### src/rtl/reset_ctrl.sv
// Reset sequencer: async assert / sync release of global_rst, warm resets, cause and count reporting.
// Optional watchdog reset enabled by defining RESET_CTRL_WDT_EN.
module reset_ctrl #(
    parameter int SYNC_STAGES    = 2,
    parameter int HOLD_CYCLES    = 16,
    parameter int SW_HOLD_CYCLES = 4,
    parameter int CNT_W          = 8,
    parameter int WDT_CYCLES     = 1048576
) (
    input  logic             clk,
    input  logic             rst,
    input  logic             sw_rst_req,
    input  logic             wdt_kick,
    output logic             global_rst,
    output logic             rst_done,
    output logic             sw_rst_ack,
    output logic [1:0]       rst_cause,
    output logic [CNT_W-1:0] rst_count
);

    localparam logic [1:0] ST_SYNC = 2'd0;
    localparam logic [1:0] ST_HOLD = 2'd1;
    localparam logic [1:0] ST_RUN  = 2'd2;

    localparam logic [1:0] CAUSE_EXT = 2'b00;
    localparam logic [1:0] CAUSE_SW  = 2'b01;
    localparam logic [1:0] CAUSE_WDT = 2'b10;

    localparam int HOLD_MAX = (HOLD_CYCLES > SW_HOLD_CYCLES) ? HOLD_CYCLES : SW_HOLD_CYCLES;
    localparam int HOLD_W   = $clog2(HOLD_MAX + 1);
    localparam int WDT_W    = $clog2(WDT_CYCLES + 1);
    localparam logic [CNT_W-1:0] CNT_MAX = '1;

    logic [SYNC_STAGES-1:0] sync_q, sync_d;
    logic [1:0]             state_q, state_d;
    logic [HOLD_W-1:0]      hold_q, hold_d;
    logic                   global_rst_q, global_rst_d;
    logic                   rst_done_q, rst_done_d;
    logic                   sw_rst_ack_q, sw_rst_ack_d;
    logic [1:0]             rst_cause_q, rst_cause_d;
    logic [CNT_W-1:0]       rst_count_q, rst_count_d;
    logic                   wdt_fire;

`ifdef RESET_CTRL_WDT_EN
    logic [WDT_W-1:0] wdt_q, wdt_d;

    // Counter only advances in RUN; a kick in the expiry cycle clears it instead of firing.
    always_comb begin
        wdt_d    = '0;
        wdt_fire = 1'b0;
        if (state_q == ST_RUN && !wdt_kick && !sw_rst_req) begin
            if (wdt_q == WDT_W'(WDT_CYCLES - 1)) begin
                wdt_fire = 1'b1;
            end else begin
                wdt_d = wdt_q + 1'b1;
            end
        end
    end

    always_ff @(posedge clk or posedge rst) begin
        if (rst) begin
            wdt_q <= '0;
        end else begin
            wdt_q <= wdt_d;
        end
    end
`else
    logic [WDT_W-1:0] unused_wdt;
    assign unused_wdt = {WDT_W{wdt_kick}};
    assign wdt_fire   = 1'b0;
`endif

    always_comb begin
        sync_d       = {sync_q[SYNC_STAGES-2:0], 1'b0};
        state_d      = state_q;
        hold_d       = hold_q;
        rst_done_d   = 1'b0;
        sw_rst_ack_d = 1'b0;
        rst_cause_d  = rst_cause_q;
        rst_count_d  = rst_count_q;
        case (state_q)
            // Move on the edge the synchronizer output goes low so release latency is SYNC_STAGES+HOLD_CYCLES.
            ST_SYNC: begin
                if (!sync_d[SYNC_STAGES-1]) begin
                    state_d = ST_HOLD;
                    hold_d  = HOLD_W'(HOLD_CYCLES);
                end
            end
            ST_HOLD: begin
                if (hold_q <= HOLD_W'(1)) begin
                    state_d    = ST_RUN;
                    hold_d     = '0;
                    rst_done_d = 1'b1;
                end else begin
                    hold_d = hold_q - 1'b1;
                end
            end
            ST_RUN: begin
                if (sw_rst_req || wdt_fire) begin
                    state_d      = ST_HOLD;
                    hold_d       = HOLD_W'(SW_HOLD_CYCLES);
                    sw_rst_ack_d = sw_rst_req;
                    rst_cause_d  = sw_rst_req ? CAUSE_SW : CAUSE_WDT;
                    if (rst_count_q != CNT_MAX) begin
                        rst_count_d = rst_count_q + 1'b1;
                    end
                end
            end
            default: begin
                state_d = ST_SYNC;
                hold_d  = '0;
            end
        endcase
        global_rst_d = (state_d != ST_RUN);
    end

    always_ff @(posedge clk or posedge rst) begin
        if (rst) begin
            sync_q       <= '1;
            state_q      <= ST_SYNC;
            hold_q       <= '0;
            global_rst_q <= 1'b1;
            rst_done_q   <= 1'b0;
            sw_rst_ack_q <= 1'b0;
            rst_cause_q  <= CAUSE_EXT;
            rst_count_q  <= '0;
        end else begin
            sync_q       <= sync_d;
            state_q      <= state_d;
            hold_q       <= hold_d;
            global_rst_q <= global_rst_d;
            rst_done_q   <= rst_done_d;
            sw_rst_ack_q <= sw_rst_ack_d;
            rst_cause_q  <= rst_cause_d;
            rst_count_q  <= rst_count_d;
        end
    end

    assign global_rst = global_rst_q;
    assign rst_done   = rst_done_q;
    assign sw_rst_ack = sw_rst_ack_q;
    assign rst_cause  = rst_cause_q;
    assign rst_count  = rst_count_q;

endmodule

### config.mk
export PLATFORM = ihp-sg13g2
export DESIGN_NAME = reset_ctrl
export DESIGN_NICKNAME = d
export VERILOG_FILES = /design/src/rtl/reset_ctrl.sv
export SDC_FILE = /design/constraint.sdc
export NUM_CORES = 1
export LEC_CHECK = 0
export BUFFER_PORTS_ARGS = -buffer_cell sg13g2_buf_2
export CAP_MARGIN = 20
export CORE_MARGIN = 18
export CORE_UTILIZATION = 45
export CTS_CLUSTER_SIZE = 6
export DETAILED_ROUTE_END_ITERATION = 7
export PLACE_DENSITY = 0.78
export SLEW_MARGIN = 20
export SYNTH_ARGS = -nofsm -noshare
export SYNTH_HDL_FRONTEND = slang
export SYNTH_SLANG_ARGS = --single-unit
### constraint.sdc
create_clock -name clk -period 1.6 [get_ports clk]
set_clock_uncertainty 0.2 [all_clocks]
set_input_delay 0.16 -clock clk [delete_from_list [all_inputs] [get_ports clk]]
set_output_delay 0.16 -clock clk [all_outputs]
set_load 0.05 [all_outputs]
## Yosys cells after proc, flatten, opt, wreduce, memory -nomap -nowiden

Index checks and enable logic that the tools add are counted.

| storage, ports and cells | value |
|---|---|
| flip-flop bits (word level) | 20 |
| input port bits | 4 |
| output and inout port bits | 13 |
| word-level logic and storage cells | 33 |

| cells by class | value |
|---|---|
| $add $sub $neg | 2 |
| magnitude comparators | 1 |
| eq/ne operators | 6 |
| muxes and demuxes | 12 |
| reduce and logical (&&, ||, !) cells | 4 |

Operators with widths:

| operator | number |
|---|---|
| two-way mux 5 bit | 3 |
| one-hot mux 5 bit (3 select lines) | 1 |
| adder 8 x 1 -> 8 bit, second input constant | 1 |
| != test 8 bit, second input constant | 1 |
| two-way mux 2 bit | 3 |
| != test 2 bit, second input constant | 3 |
| one-hot mux 2 bit (3 select lines) | 1 |
| <= comparator 5 x 1 -> 1 bit, second input constant | 1 |
| subtractor 5 x 1 -> 5 bit, second input constant | 1 |
| two-way mux 1 bit | 4 |
| AND reduction 2 bit | 2 |
| AND reduction 3 bit | 1 |
| == test 2 x 1 -> 1 bit, second input constant | 1 |
| == test 2 bit, second input constant | 1 |
| zero test 2 bit | 1 |

## Longest topological paths before layout

| depth | value |
|---|---|
| depth after elaboration | 4 |
| gate-level depth with buffers | 4 |
| depth with buffers taken out | 3 |

## Worst setup path after synthesis

OpenSTA, ideal clock, no wires.

| timing | value |
|---|---|
| kind | register to register |
| start point | register rst_count_q[2], in the netlist rst_count[2] |
| end point | register rst_count_q[6], in the netlist rst_count[6] |
| library setup time | 0.124 ns |
| arrival | 0.879 ns |
| required time | 1.276 ns |
| setup slack | 0.396 ns |
| stages on the path, launching flop included | 4 |
| buffers on the path | 0 |
| clock period less this slack | 1.204 ns |
| cells stage by stage | dfrbpq_1 nand4_1 nor4_2 mux2_1 |

| on the way | value |
|---|---|
| longest elaborated chain between the ends | 2 |
| elaborated cells between the ends (all ways) | 3 |
| those cells by class | 1 x add/sub; 1 x eq/ne; 1 x reduce/logical |

Ends and longest elaborated chain:

| element | RTL line | text |
|---|---|---|
| start: declaration | 41 | `logic [CNT_W-1:0] rst_count_q, rst_count_d;` |
| start signal: assignment | 135 | `rst_count_q <= rst_count_d;` |
| parallel branches: the longest is 2 deep, another holds adder 8 x 1 -> 8 bit | -- |  |

Several ways; the timed one is not identified.
A chain may end at the register's enable or synchronous reset.

## Final worst setup path

| timing | value |
|---|---|
| start point | register state_q[1] |
| end point | register rst_count_q[6], in the netlist rst_count[6] |

| on the way | value |
|---|---|
| longest elaborated chain between the ends | 2 |

Ends and longest elaborated chain:

| element | RTL line | text |
|---|---|---|
| start: declaration | 35 | `logic [1:0] state_q, state_d;` |
| start signal: assignment | 129 | `state_q <= state_d;` |
| == test 2 bit | 81 | `case (state_q)` |
| AND reduction 3 bit (no line) | -- |  |

No other way between the ends.

==> run metrics <==
status=finished clean; DR pass1 iterations=4; Critical Path AT=1.23 ns; number of global-route vias before repair=756; worst path required time=1.47 ns; post-layout util=52.23%; Leak Pwr=118.9 nW; vias per cell=6.131; Achievable Freq=736.3 MHz; Die Ht=99.91 um; die area=9982 um^2; count leader, synth=dfrbpq_1; ANT cells=0; # DRC=0; CTS tree=done; dominant synthesized flop cell=dfrbpq_1; Placement Setup Slack=0.2452 ns; gr usage total=4.259%; Synth Area per Inst=18.20 um^2; Die W=99.91 um; unrepaired setup endpoints after global routing=false; DP HPWL=2.104 mm; Starting Density=47.96%; post_cts resized=0; top cell type's share of synthesized area=53.31%; max_cap viols=0; Synth area leader=dfrbpq_1; Yosys cell types=32; clock transition at the registers of the reported paths=0.06 ns; initial antenna violation count=0; RePlAce Congestion=0.4509; Finished Layout Cells=122; CTS sink cnt=20; hold_buf cts=0; Layout Nets=128; post-route ant nets=0; Min Hold Slack=0.02230 ns; Synth area leaders=dfrbpq_1 (53%), mux2_1 (4.9%), inv_1 (3.6%), nand3_1 (3.0%), a21o_1 (2.8%); Critical Path Fanout Max=8; routed wire length=2.713 mm; htree depth=2; tap cells=0; synthesized instance count=101; setup violators final=0; synth-to-layout area growth=8.884%; largest net degree at the start of global routing=9; Worst-Margin Slew=0.3747 ns; Core Region=3832 um^2; placed cells=117; CP startpoint kind=flip-flop; top post-synthesis cells by count=dfrbpq_1 (20), inv_1 (12), nand3_1 (6), mux2_1 (5), o21ai_1 (5); worst skew pair latency=0.19 ns; Seq cells post-synth=20; maximum vdd drop=3.415 mV; setup TNS=0 ns; via count=748; Final Hold Vio Count=0; Slew HR=85.05%; global-route wire length before repair=4.536 mm; Worst Setup End Kind=flip-flop; total gr overflow=0; Final period util=84.88%; share of cells above drive strength 1=20.49%; Routed WL per cell=22.24 um; Mapped Area=1838 um^2; worst hold path class=input port to flip-flop; # IOs=17; initial DRC count=34; Setup CP Type=flip-flop to flip-flop; Final Max Tran Viols=0; Final min period=1.358 ns; yosys warns=1; post-synthesis net count=105; setup bufs post-CTS=0; TritonCTS buffer count=5; port bufs=14; filler cell count=234; sequential area share after synthesis=53.31%; Pwr per Cell Area=840.0 nW/um^2; CTS max path bufs=2; Row Count=16; Final WS setup=0.2419 ns; pins over their fanout limit=0; Clock Root Buffer=buf_2
-- report_power, final --
group          internal [mW]  switching [mW]  total (mW)
clock network         0.0620          0.0949       0.157
registers              0.900           0.102        1.00
logic                  0.201           0.321       0.522
total                   1.16           0.518        1.68
-- per-layer routing --
layer | vias to the layer above | track usage [%] | routed length [um] | part of all wire, %
Metal5 | - | 0 | 0 | 0
Metal4 | 0 | 0 | 73 | 2.7
Metal2 | 328 | 11.97 | 1597 | 59
Metal3 | 17 | 5.849 | 1042 | 38
Metal1 | 403 | - | - | -
-- cells in the final DEF, fill, tap and decap left out --
cell      Yosys  final
a21o_1        4      4
a21oi_1       3      3
and2_1        4      4
and3_1        2      2
and4_1        1      1
buf_1         1      5
buf_2         0     19
dfrbpq_1     20     20
inv_1        12     12
inv_2         1      1
mux2_1        5      5
mux2_2        1      1
nand2_1       4      4
nand2b_1      2      2
nand3_1       6      6
nand3b_1      2      2
nand4_1       3      3
nor2_1        2      2
nor2b_1       2      2
nor2b_2       1      1
nor3_1        4      4
nor3_2        1      1
nor4_1        1      1
nor4_2        2      2
o21ai_1       5      5
or2_1         1      1
or3_1         4      4
or4_1         2      2
tiehi         1      1
tielo         1      1
xnor2_1       1      1
-- registers in the layout (all words and copies together), names as in the netlist --
name,cells
sync_q,1
rst_cause,1
sw_rst_ack,1
global_rst,1
rst_count,8
state_q,2
rst_done,1
hold_q,5
-- worst max-delay path, stage by stage, from the launching register on --
cell and delay (ns):
dfrbpq_1 0.28, nand3b_1 0.37, nor4_2 0.20, mux2_1 0.19
-- final timing paths --
path,from,endpoint,slack (ns),depth (start not counted)
min,sw_rst_req,state_q[1],0.02,3
max,state_q[1],rst_count[6],0.24,3
max reg2reg,state_q[1],rst_count[6],0.24,3
min in group asynchronous,rst,rst_count[5],0.07,2
min reg2reg,rst_cause[0],rst_cause[0],0.10,1
max in group asynchronous,rst,rst_done,0.83,3
-- area by class of cell --
type                       count  area (um^2)  area share [%]
clock buffer                   5        45.36           2.267
inverter                      13        72.58           3.626
multi-input combinational     63        725.8           36.26
sequential                    20        979.8           48.96
tie                            2        14.52          0.7253
timing repair buffer          19        163.3           8.160
-- cells by family (layout without fill, tap and decap cells) --
kind of cell    count (synthesis)  after routing  share of synthesized area [%]
compound gates                 12             12                          6.713
xor+xnor                        1              1                         0.7897
buf+inv                        16             37                          6.417
flops                          20             20                          53.31
mux                             6              6                          6.022
other cells                     2              2                         0.7897
simple gates                   44             44                          25.96
-- through the flow --
stage / total power, mW / cell area, um^2
6_report: 1.681 / 2001
2_1_floorplan: 1.420 / 1838
4_1_cts: 1.690 / 2001
3_3_place_gp: 1.515 / 1956
5_1_grt: 1.773 / 2001
3_5_place_dp: 1.536 / 1956
(Power assumes the default switching activity.)
